`config.mk`:
```
export PLATFORM = ihp-sg13g2
export DESIGN_NAME = cdlcm_frame_scheduler
export DESIGN_NICKNAME = d
export VERILOG_FILES = /design/src/rtl/cdlcm_frame_scheduler.sv
export SDC_FILE = /design/constraint.sdc
export NUM_CORES = 1
export LEC_CHECK = 0
export BUFFER_PORTS_ARGS = -buffer_cell sg13g2_buf_1
export CORE_ASPECT_RATIO = 0.9
export CORE_UTILIZATION = 55
export DETAILED_ROUTE_END_ITERATION = 12
export PLACE_DENSITY = 0.89
export SLEW_MARGIN = 10
export SYNTH_ARGS = -nofsm -noshare
export SYNTH_HDL_FRONTEND = slang
export SYNTH_SLANG_ARGS = --single-unit
```
`constraint.sdc`:
```
create_clock -name i_clk -period 4.7 [get_ports i_clk]
set_input_delay 0.235 -clock i_clk [delete_from_list [all_inputs] [get_ports i_clk]]
set_output_delay 0.235 -clock i_clk [all_outputs]
set_load 0.01 [all_outputs]
```
`src/rtl/cdlcm_frame_scheduler.sv`:
```
`timescale 1ns/1ps
// cdlcm_frame_scheduler
// Streams one image out of the frame RAM into the CDLCM pipeline in raster
// order with v_sync/h_sync framing and programmable row blanking. After the
// last row, it waits for the pipeline's result frame before reporting done.
//
// Ports:
//   i_clk, i_rst             clock, asynchronous active-high reset
//   i_start, i_abort         frame start request / abort current frame
//   i_hblank                 requested row blanking, sampled at accepted start
//   o_rd_en, o_rd_addr       frame RAM read port (raster order)
//   i_rd_data                RAM data, valid one cycle after o_rd_en
//   o_v_sync, o_h_sync,
//   o_img_data               pixel stream to the CDLCM input
//   i_res_v_sync,
//   i_res_h_sync             CDLCM result stream framing
//   o_busy, o_done,
//   o_timeout                frame status
module cdlcm_frame_scheduler #(
  parameter int P_DATA_WIDTH   = 20,
  parameter int P_IMAGE_WIDTH  = 256,
  parameter int P_IMAGE_HEIGHT = 256,
  parameter int P_HBLANK_MIN   = 32,
  parameter int P_VPRE         = 16,
  parameter int P_VPOST        = 64,
  parameter int P_TIMEOUT      = 1 << 20
) (
  input  logic                                                  i_clk,
  input  logic                                                  i_rst,
  input  logic                                                  i_start,
  input  logic                                                  i_abort,
  input  logic [15:0]                                           i_hblank,
  output logic                                                  o_rd_en,
  output logic [$clog2(P_IMAGE_WIDTH*P_IMAGE_HEIGHT)-1:0]       o_rd_addr,
  input  logic [P_DATA_WIDTH-1:0]                               i_rd_data,
  output logic                                                  o_v_sync,
  output logic                                                  o_h_sync,
  output logic [P_DATA_WIDTH-1:0]                               o_img_data,
  input  logic                                                  i_res_v_sync,
  input  logic                                                  i_res_h_sync,
  output logic                                                  o_busy,
  output logic                                                  o_done,
  output logic                                                  o_timeout
);

  localparam int LP_PIX    = P_IMAGE_WIDTH * P_IMAGE_HEIGHT;
  localparam int LP_ADDR_W = $clog2(LP_PIX);
  localparam int LP_ROW_W  = $clog2(P_IMAGE_HEIGHT + 1);
  localparam int LP_COL_W  = $clog2(P_IMAGE_WIDTH + 1);
  localparam int LP_DRN_W  = $clog2(P_TIMEOUT + 1);

  localparam logic [2:0] S_IDLE   = 3'd0;
  localparam logic [2:0] S_VPRE   = 3'd1;
  localparam logic [2:0] S_LINE   = 3'd2;
  localparam logic [2:0] S_HBLANK = 3'd3;
  localparam logic [2:0] S_VPOST  = 3'd4;
  localparam logic [2:0] S_DRAIN  = 3'd5;

  logic [2:0]           r_state;
  logic [15:0]          r_hblank;
  logic [15:0]          r_cnt;        // shared by VPRE, HBLANK and VPOST
  logic [LP_COL_W-1:0]  r_col;
  logic [LP_ROW_W-1:0]  r_row;
  logic [LP_ROW_W-1:0]  r_res_rows;   // result rows seen since start
  logic [LP_DRN_W-1:0]  r_drain;
  logic [LP_ADDR_W-1:0] r_rd_addr;
  logic                 r_res_h_prev;
  logic                 r_v_sync;
  logic                 r_h_sync;
  logic                 r_done;
  logic                 r_timeout;

  logic                 w_start_ok;
  logic                 w_res_rise;
  logic                 w_drain_ok;
  logic                 w_last_addr;
  logic [15:0]          w_hblank_eff;

  // A start landing on the done cycle is dropped, as is one paired with abort.
  assign w_start_ok   = (r_state == S_IDLE) && i_start && !i_abort && !r_done;
  assign w_res_rise   = i_res_h_sync && !r_res_h_prev;
  assign w_drain_ok   = (r_res_rows == LP_ROW_W'(P_IMAGE_HEIGHT)) && !i_res_v_sync;
  assign w_last_addr  = (r_rd_addr == LP_ADDR_W'(LP_PIX - 1));
  assign w_hblank_eff = (i_hblank > 16'(P_HBLANK_MIN)) ? i_hblank : 16'(P_HBLANK_MIN);

  assign o_rd_en    = (r_state == S_LINE);
  assign o_rd_addr  = r_rd_addr;
  assign o_v_sync   = r_v_sync;
  assign o_h_sync   = r_h_sync;
  // RAM data arrives one cycle after the read, which is when h_sync is high.
  assign o_img_data = r_h_sync ? i_rd_data : '0;
  assign o_busy     = (r_state != S_IDLE);
  assign o_done     = r_done;
  assign o_timeout  = r_timeout;

  always_ff @(posedge i_clk or posedge i_rst) begin
    if (i_rst) begin
      r_state      <= S_IDLE;
      r_hblank     <= '0;
      r_cnt        <= '0;
      r_col        <= '0;
      r_row        <= '0;
      r_res_rows   <= '0;
      r_drain      <= '0;
      r_rd_addr    <= '0;
      r_res_h_prev <= 1'b0;
      r_v_sync     <= 1'b0;
      r_h_sync     <= 1'b0;
      r_done       <= 1'b0;
      r_timeout    <= 1'b0;
    end else begin
      r_done       <= 1'b0;
      r_res_h_prev <= i_res_h_sync;
      // Result rows are counted for the whole frame so early results count.
      if (r_state != S_IDLE && w_res_rise) begin
        r_res_rows <= r_res_rows + 1'b1;
      end

      if (r_state != S_IDLE && i_abort) begin
        r_state  <= S_IDLE;
        r_v_sync <= 1'b0;
        r_h_sync <= 1'b0;
      end else begin
        r_h_sync <= (r_state == S_LINE);
        r_v_sync <= (r_state != S_IDLE) && (r_state != S_DRAIN);
        case (r_state)
          S_IDLE: begin
            if (w_start_ok) begin
              r_state    <= S_VPRE;
              r_hblank   <= w_hblank_eff;
              r_timeout  <= 1'b0;
              r_rd_addr  <= '0;
              r_cnt      <= '0;
              r_col      <= '0;
              r_row      <= '0;
              r_res_rows <= '0;
              r_drain    <= '0;
            end
          end
          S_VPRE: begin
            if (r_cnt == 16'(P_VPRE - 1)) begin
              r_cnt   <= '0;
              r_state <= S_LINE;
            end else begin
              r_cnt <= r_cnt + 1'b1;
            end
          end
          S_LINE: begin
            // Address saturates on the final pixel instead of wrapping past the image.
            if (!w_last_addr) begin
              r_rd_addr <= r_rd_addr + 1'b1;
            end
            if (r_col == LP_COL_W'(P_IMAGE_WIDTH - 1)) begin
              r_col   <= '0;
              r_state <= S_HBLANK;
            end else begin
              r_col <= r_col + 1'b1;
            end
          end
          S_HBLANK: begin
            if (r_cnt == r_hblank - 16'd1) begin
              r_cnt <= '0;
              if (r_row == LP_ROW_W'(P_IMAGE_HEIGHT - 1)) begin
                r_row   <= '0;
                r_state <= S_VPOST;
              end else begin
                r_row   <= r_row + 1'b1;
                r_state <= S_LINE;
              end
            end else begin
              r_cnt <= r_cnt + 1'b1;
            end
          end
          S_VPOST: begin
            if (r_cnt == 16'(P_VPOST - 1)) begin
              r_cnt   <= '0;
              r_drain <= '0;
              r_state <= S_DRAIN;
            end else begin
              r_cnt <= r_cnt + 1'b1;
            end
          end
          S_DRAIN: begin
            // Completion wins over timeout when both happen on the same cycle.
            if (w_drain_ok) begin
              r_state <= S_IDLE;
              r_done  <= 1'b1;
            end else if (r_drain == LP_DRN_W'(P_TIMEOUT - 1)) begin
              r_state   <= S_IDLE;
              r_done    <= 1'b1;
              r_timeout <= 1'b1;
            end else begin
              r_drain <= r_drain + 1'b1;
            end
          end
          default: r_state <= S_IDLE;
        endcase
      end
    end
  end

endmodule

```
==> results of run 1 <==
==> cell type report <==
| type | count | share of cell area, % |
|---|---|---|
| Timing Repair Buffer | 124 | 7.32 |
| Sequential cell | 104 | 41.5 |
| Clock buffer | 17 | 6.10 |
| Multi-Input combinational cell | 529 | 42.5 |
| Clock inverter | 8 | 0.354 |
| Inverter | 51 | 2.27 |
==> metrics by stage <==
stage | utilization (%) | power (uW) | instance area [um^2]
after floorplan | - | 1920 | 11200
after global placement | 57.8 | 1960 | 11500
after detailed placement | 57.8 | 1980 | 11500
after CTS | 61.8 | 2750 | 12300
after global routing | 61.8 | 2860 | 12300
final | 61.8 | 2740 | 12300
==> worst max-delay path by stage <==
| stage | from | end | slack [ns] | cells past startpoint |
|---|---|---|---|---|
| after detailed placement | r_hblank[1] | r_row[4] | 2.70 | 8 |
| after global placement | r_hblank[1] | r_row[6] | 2.78 | 8 |
| after global routing | r_hblank[1] | r_row[1] | 2.51 | 8 |
| after CTS | r_hblank[1] | r_row[4] | 2.70 | 8 |
| final | r_hblank[1] | r_row[3] | 2.69 | 7 |
| after floorplan | i_rst | o_done | 2.47 | 1 |
==> cell usage after synthesis, types with 8 or more instances <==
cell type,count
buf_1,33
nor4_1,14
dfrbpq_1,104
a21oi_1,35
nor2_1,78
nand2_1,51
nand3_1,39
xnor2_1,22
and2_1,39
mux2_1,12
nor2b_1,9
buf_2,10
nand2b_1,12
and3_1,10
a22oi_1,14
xor2_1,22
or2_1,8
inv_1,50
nor3_1,16
o21ai_1,83
nand4_1,30
nand3b_1,8
==> cells in the final DEF (no fill, tap or decap), types with 30 or more instances in the layout <==
master,count
a21oi_1,35
nand2_1,51
buf_1,124
o21ai_1,83
nor2_1,78
and2_1,39
nand3_1,39
inv_1,58
nand4_1,30
dfrbpq_1,104
==> logic make-up (layout without fill, tap and decap cells) <==
kind of cell / Yosys count / count (layout)
simple gates: 329 / 329
compound gates: 144 / 144
xor+xnor: 44 / 44
mux: 12 / 12
buf+inv: 107 / 200
flops: 104 / 104
==> registers in the layout, indices dropped and copies added, names as in the netlist <==
signal,cells
o_done,1
o_h_sync,1
o_rd_addr,16
o_timeout,1
o_v_sync,1
r_cnt,16
r_col,9
r_drain,21
r_hblank,16
r_res_h_prev,1
r_res_rows,9
r_row,9
r_state,3
==> layer usage <==
layer   track usage, %  vias up  part of all wire [%]
Metal1               -     2787                     -
Metal2            22.6     2483                    54
Metal3            13.3      142                    42
Metal4               0        4                   3.7
Metal5               0        -                  0.31
==> power groups by stage <==
stage / Clock, uW / Sequential, uW / Combinational, uW
floorplan: 0 / 1460 / 464
CTS: 778 / 1500 / 471
global route: 809 / 1520 / 532
finish: 768 / 1500 / 474
global placement: 0 / 1500 / 453
detailed placement: 0 / 1510 / 466
==> run metrics, run 1 <==
Longest Clk Path Bufs=2; switching part of the total power=about a quarter; worst reg-to-reg path cell count=7; Psw=~640 uW; Worst-Skew Late Latency=between 0.2 and 0.3 ns; Synth top area share=a little under half; Placed Cells=approximately 810; Reg-to-Reg End=r_row[3]; area of the multi-input gates=roughly 5200 um^2; worst-path cell chain=nor4_2 -> nand3_1 -> mux2_1 -> a221oi_1 -> nand4_1 -> or4_1 -> a22oi_1; nature of the critical path startpoint=flip-flop; WP data required=around 4.9 ns; routed wire length=approximately 20000 um; CTS buffer count=17; # DRC=0; max-fanout violation count=1; Final Worst Setup Slack=2.69 ns; Area Growth Syn to Fin=9.33%; pre-CTS setup slack=2.70 ns; Cells after Synth=740; r2r setup slk=~2.7 ns; Max-slew headroom=80.6%; wire length on Metal4=between 700 and 800 um; first-pass GRT wire length=32800 um; I/O Buffers=83; Final Max Slew Viols=0; Hold Vio Cnt, Final=0; GRT Util Overall=~8.7%; Layout Skew=0.00466 ns; endpoints failing setup=0; hold path cells=1; Tcrit/Tclk final=a little over two fifths; Hold Path Class=input pin to flip-flop; Seq pwr share=between 50 and 60%; fraction of layout cells with a size suffix above 1=under 10%; fmax=~0.50 GHz; Cell Int Power=~2100 uW; Final Critical Period=2.01 ns; CP max stage cell=nand3_1; initial antenna violation count=0; drt wl/cell=24.3 um; #FFs+latches synth=~100; CTS tree=built; # fillers=between 900 and 1000; Synth Warn #=1; DPL Wire Length=about 16000 um; cts hold-fix bufs=0; worst path buffer plus inverter count=0; Metal2 WL=about 11000 um; Compound-Gate Fraction of Synth Area=between 10% and 20%; main combinational cell family by area after synthesis=simple AND/OR/NAND/NOR gates; Cell Area, Synth=around 11000 um^2; Mean Syn Cell Area=approximately 15 um^2; tap cells=0; critical setup path kind=flip-flop to flip-flop; Via Count=5416; Yosys cell types=35; initial DRC count=367; mux contribution to synthesized area=under 10%; non-filler cells, final=around 830; clock share of power=between 20% and 30%; WHS=approximately 0.046 ns; vias per cell=roughly 6.5; Die Area=31700 um^2; max-cap viol count=0; vias in the first global route=~5300; xor and xnor area share after synthesis=under 10%; gpl congestion=0.471; Worst path top cell family by delay=simple AND/OR/NAND/NOR gates; sequential cell area fraction in the yosys report=between 40% and 50%; run status=complete, but fails checks; Worst EP arrival=2.17 ns; clock sinks=about 100; slowest cell delay on critical path=between 0.3 and 0.4 ns; Chip Width=approximately 190 um; CTS resizes=0; die height=171 um; Nets=approximately 870; RSZ-0062 raised after global routing=false; fraction of the mapped netlist area in simple logic gates=a little over a quarter; Synth Flop Type=dfrbpq_1; H-tree Lvls=4; global route overflow=0; worst slew pin tran=roughly 0.5 ns; Ant. Diodes=0; CP max FO=7; ANT nets after route=0; clock-pin slew on the worst setup and hold paths=0.03 ns; Post-CTS Setup Bufs=0; r2r startpoint=r_hblank[1]; First-pass DRT Iterations=5; hold path start=i_res_h_sync; Synth area leader=dfrbpq_1; Register Area=between 5000 and 6000 um^2; worst vdd ir=roughly 2.4 mV; row cnt=35; Setup TNS Final=0 ns; area of the core=around 20000 um^2; failing checks=fanout limit; combinational group share of total power=roughly 17%; Lkg Pwr=between 0.5 and 0.6 uW; largest net degree at the start of global routing=17; Initial Util=56.5%; critical path endpoint category=flip-flop; Metal3 WL=8410 um; total power per unit cell area=223 nW/um^2; Mapped Nets=between 700 and 800; leading post-synthesis cells by cell area=dfrbpq_1 45%, o21ai_1 6.7%, nor2_1 5.0%; hold path endpoint=r_res_h_prev; Root Buffer=buf_8; io pins=84
No activity file was read; power rests on OpenSTA's default activity.
==> run 2, diff against run 1 <==
--- a/config.mk
+++ b/config.mk
@@ -5,6 +5,7 @@
 export SDC_FILE = /design/constraint.sdc
 export NUM_CORES = 1
 export LEC_CHECK = 0
+export ABC_AREA = 1
 export BUFFER_PORTS_ARGS = -buffer_cell sg13g2_buf_1
 export CORE_ASPECT_RATIO = 0.9
 export CORE_UTILIZATION = 55
==> constraint.sdc (replaced) <==
create_clock -name i_clk -period 2.11 [get_ports i_clk]
set_input_delay 0.1055 -clock i_clk [delete_from_list [all_inputs] [get_ports i_clk]]
set_output_delay 0.1055 -clock i_clk [all_outputs]
set_load 0.01 [all_outputs]
==> run metrics, run 2 <==
run status=complete, but fails checks; failing checks=fanout limit, setup timing; Via Count=~5500; most frequent cells in the layout=180 x buf_1, 142 x inv_1, 127 x nand2_1, 98 x dfrbpq_1, 71 x nor2_1; row cnt=34; critical path endpoint category=flip-flop; Biggest register=r_drain; hold path start=i_hblank[8]; total power per unit cell area=around 510 nW/um^2; pre-CTS setup slack=-0.0943 ns; initial antenna violation count=0; top cells by count, synth=141 x inv_1, 138 x nand2_1, 104 x dfrbpq_1; switching part of the total power=around 25%; cell with the most instances after synthesis=inv_1; fraction of layout cells with a size suffix above 1=11.2%; drt wl/cell=20.9 um; worst reg-to-reg path cell count=23; clock sinks=between 100 and 150; Worst path top cell family by delay=simple AND/OR/NAND/NOR gates; max-fanout violation count=1; # fillers=approximately 820; Yosys cell types=34; fmax=about 0.46 GHz; critical setup path kind=flip-flop to flip-flop; worst path buffer plus inverter count=5; xor and xnor area share after synthesis=slightly above 3%; max-cap viol count=0; Synth area leader=dfrbpq_1; r2r setup slk=-0.07 ns; vias in the first global route=5038; combinational group share of total power=around 25%; CTS buffer count=17; Mean Syn Cell Area=around 14 um^2; worst slew pin tran=0.315 ns; GR Util Metal4=0.0767%; First-pass DRT Iterations=4; Setup TNS Final=-0.427 ns; vias per cell=~5.7; CTS tree=built; Final Max Slew Viols=0; Compound-Gate Fraction of Synth Area=~8.2%; WP data required=between 2 and 2.5 ns; Seq pwr share=between 40% and 50%; Placement Cell Area=11200 um^2; worst vdd ir=between 15 and 20 mV; max reg flops=21; largest net degree at the start of global routing=17; GRT Util Overall=8.38%; Initial Util=between 50% and 60%; Cell Int Power=between 4000 and 5000 uW; Area Growth Syn to Fin=25.6%; CP max stage cell=dfrbpq_2; crit-path most repeated cell=nor2_2; Worst EP arrival=roughly 2.4 ns; Hold Vio Cnt, Final=0; slowest cell delay on critical path=0.19 ns; Cell Area, Synth=~10000 um^2; Worst-Skew Late Latency=0.30 ns; GR peak layer=Metal2; mux contribution to synthesized area=less than 1%; global route overflow=0; Reg-to-Reg End=o_rd_addr[7]; clock-pin slew on the worst setup and hold paths=0.03 ns; global routing usage on Metal3=a little over an eighth; gpl congestion=between 0.5 and 0.6; Placed Cells=between 800 and 900; Lkg Pwr=between 0.4 and 0.5 uW; RSZ-0062 raised after global routing=true; leading post-synthesis cells by cell area=dfrbpq_1 49%, nand2_1 9.6%, inv_1 7.4%; Final Util=70.3%; main combinational cell family by area after synthesis=simple AND/OR/NAND/NOR gates; Synth top area share=approximately half; die height=165 um; r2r startpoint=o_rd_addr[2]; Final Critical Period=~2.2 ns; Chip Width=approximately 180 um; Hold Path Class=input pin to flip-flop; Mapped Nets=between 700 and 800; Final Worst Setup Slack=-0.0704 ns; ANT nets after route=0; initial DRC count=290; worst-path cell chain=inv_2 -> nor3_2 -> inv_2 -> nor2_2 -> and2_1 -> inv_2 -> nor2_2 -> inv_2 -> nor2_2 -> nand2_2 -> nor2_2 -> nand2_2 -> nor2_2 -> nand2_2 -> nor2_2 -> nand2_2 -> nor2_2 -> nand3_1 -> nand2_2 -> nor2_2 -> buf_8 -> nand3_1 -> o21ai_1; sequential cell area fraction in the yosys report=around half; #FFs+latches synth=around 100; CP max FO=5; I/O Buffers=83; fin area=around 13000 um^2; Metal2 global-route usage=between 20% and 30%; hold path endpoint=r_hblank[8]; nature of the critical path startpoint=flip-flop; tap cells=0; Die Area=around 30000 um^2; io pins=84; Synth Warn #=1; # DRC=0; H-tree Lvls=4; clock share of power=about a quarter; fraction of the mapped netlist area in simple logic gates=approximately 29%; Psw=around 1700 uW; endpoints failing setup=16; Synth Flop Type=dfrbpq_1; most common cell after layout, fill and taps aside=buf_1; Longest Clk Path Bufs=2; Max-slew headroom=around 87%; Nets=1006; Cells after Synth=745; Tcrit/Tclk final=103%; area of the core=between 15000 and 20000 um^2; first-pass GRT wire length=slightly below 30000 um; Ant. Diodes=0; DPL Wire Length=between 10000 and 15000 um; non-filler cells, final=970; Layout Skew=about 0.0049 ns; hold path cells=2; routed wire length=20300 um; Root Buffer=buf_8
## run 2: changes by cell type in the layout (fill, tap and decap cells not counted), moves of 13 or more
cell,change
and2_1,-38
xor2_1,-19
nand4_1,-18
o21ai_1,-32
nand2_1,+76
inv_1,+84
nor2_2,+16
dlygate4sd3_1,+13
nand2_2,+18
buf_1,+56
## run 2: layout make-up
cell class                 instances  area, um^2  area share [%]
sequential                       104        5110            39.1
clock inverter                     8        43.5           0.334
inverter                         146         838            6.42
multi-input combinational        481        4430            34.0
clock buffer                      17         749            5.74
timing repair buffer             214        1880            14.4
## run 2: routing by layer
metal | vias up | routed length (um)
Metal5 | - | 0
Metal4 | 0 | 863
Metal3 | 157 | 8630
Metal2 | 2457 | 10800
Metal1 | 2894 | -
## run 2: how the worst max path moves through the flow
stage                      start             to  slack (ns)  cells past startpoint
floorplan                  i_rst         o_done       0.008                      1
global placement      r_drain[2]    r_drain[12]        0.05                     18
detailed placement  o_rd_addr[1]  o_rd_addr[12]       -0.09                     23
CTS                  r_hblank[0]       r_cnt[7]       0.003                     19
global route        o_rd_addr[2]   o_rd_addr[7]       -0.29                     23
finish              o_rd_addr[2]   o_rd_addr[7]       -0.07                     23
## run 2: stage by stage
stage / hold slack, ns / power [uW]
3_3_place_gp: 0.208 / 4530
6_report: 0.0159 / 6640
2_1_floorplan: 0.138 / 4250
5_1_grt: 0.0179 / 6910
4_1_cts: 0.000701 / 6340
3_5_place_dp: 0.205 / 4570
## run 2: repair_timing
item | CTS | global route
gates resized for setup | 5 | 71
endpoints found under the setup margin | 19 | 61
hold buffers | 13 | 0
endpoints found under the hold margin | 13 | 0
setup buffers | 2 | 62
pin swaps | 3 | 34
## run 2: power groups by stage
stage               Combinational [uW]  Clock (uW)  Sequential, uW
detailed placement                1290           0            3280
CTS                               1330        1750            3260
global placement                  1260           0            3270
finish                            1640        1730            3270
floorplan                          987           0            3260
global route                      1800        1820            3290
## run 2: cells by family after synthesis
logic type,after synthesis
simple gates,364
mux,4
xor+xnor,22
buf+inv,160
compound gates,91
flops,104
## run 2: worst reg2reg max path, stage by stage (launching register included)
cell,delay [ns]
dfrbpq_2,0.19
inv_2,0.04
nor3_2,0.12
inv_2,0.08
nor2_2,0.10
and2_1,0.11
inv_2,0.04
nor2_2,0.06
inv_2,0.05
nor2_2,0.08
nand2_2,0.08
nor2_2,0.10
nand2_2,0.08
nor2_2,0.09
nand2_2,0.08
nor2_2,0.11
nand2_2,0.08
nor2_2,0.08
nand3_1,0.10
nand2_2,0.09
nor2_2,0.10
buf_8,0.10
nand3_1,0.05
o21ai_1,0.06
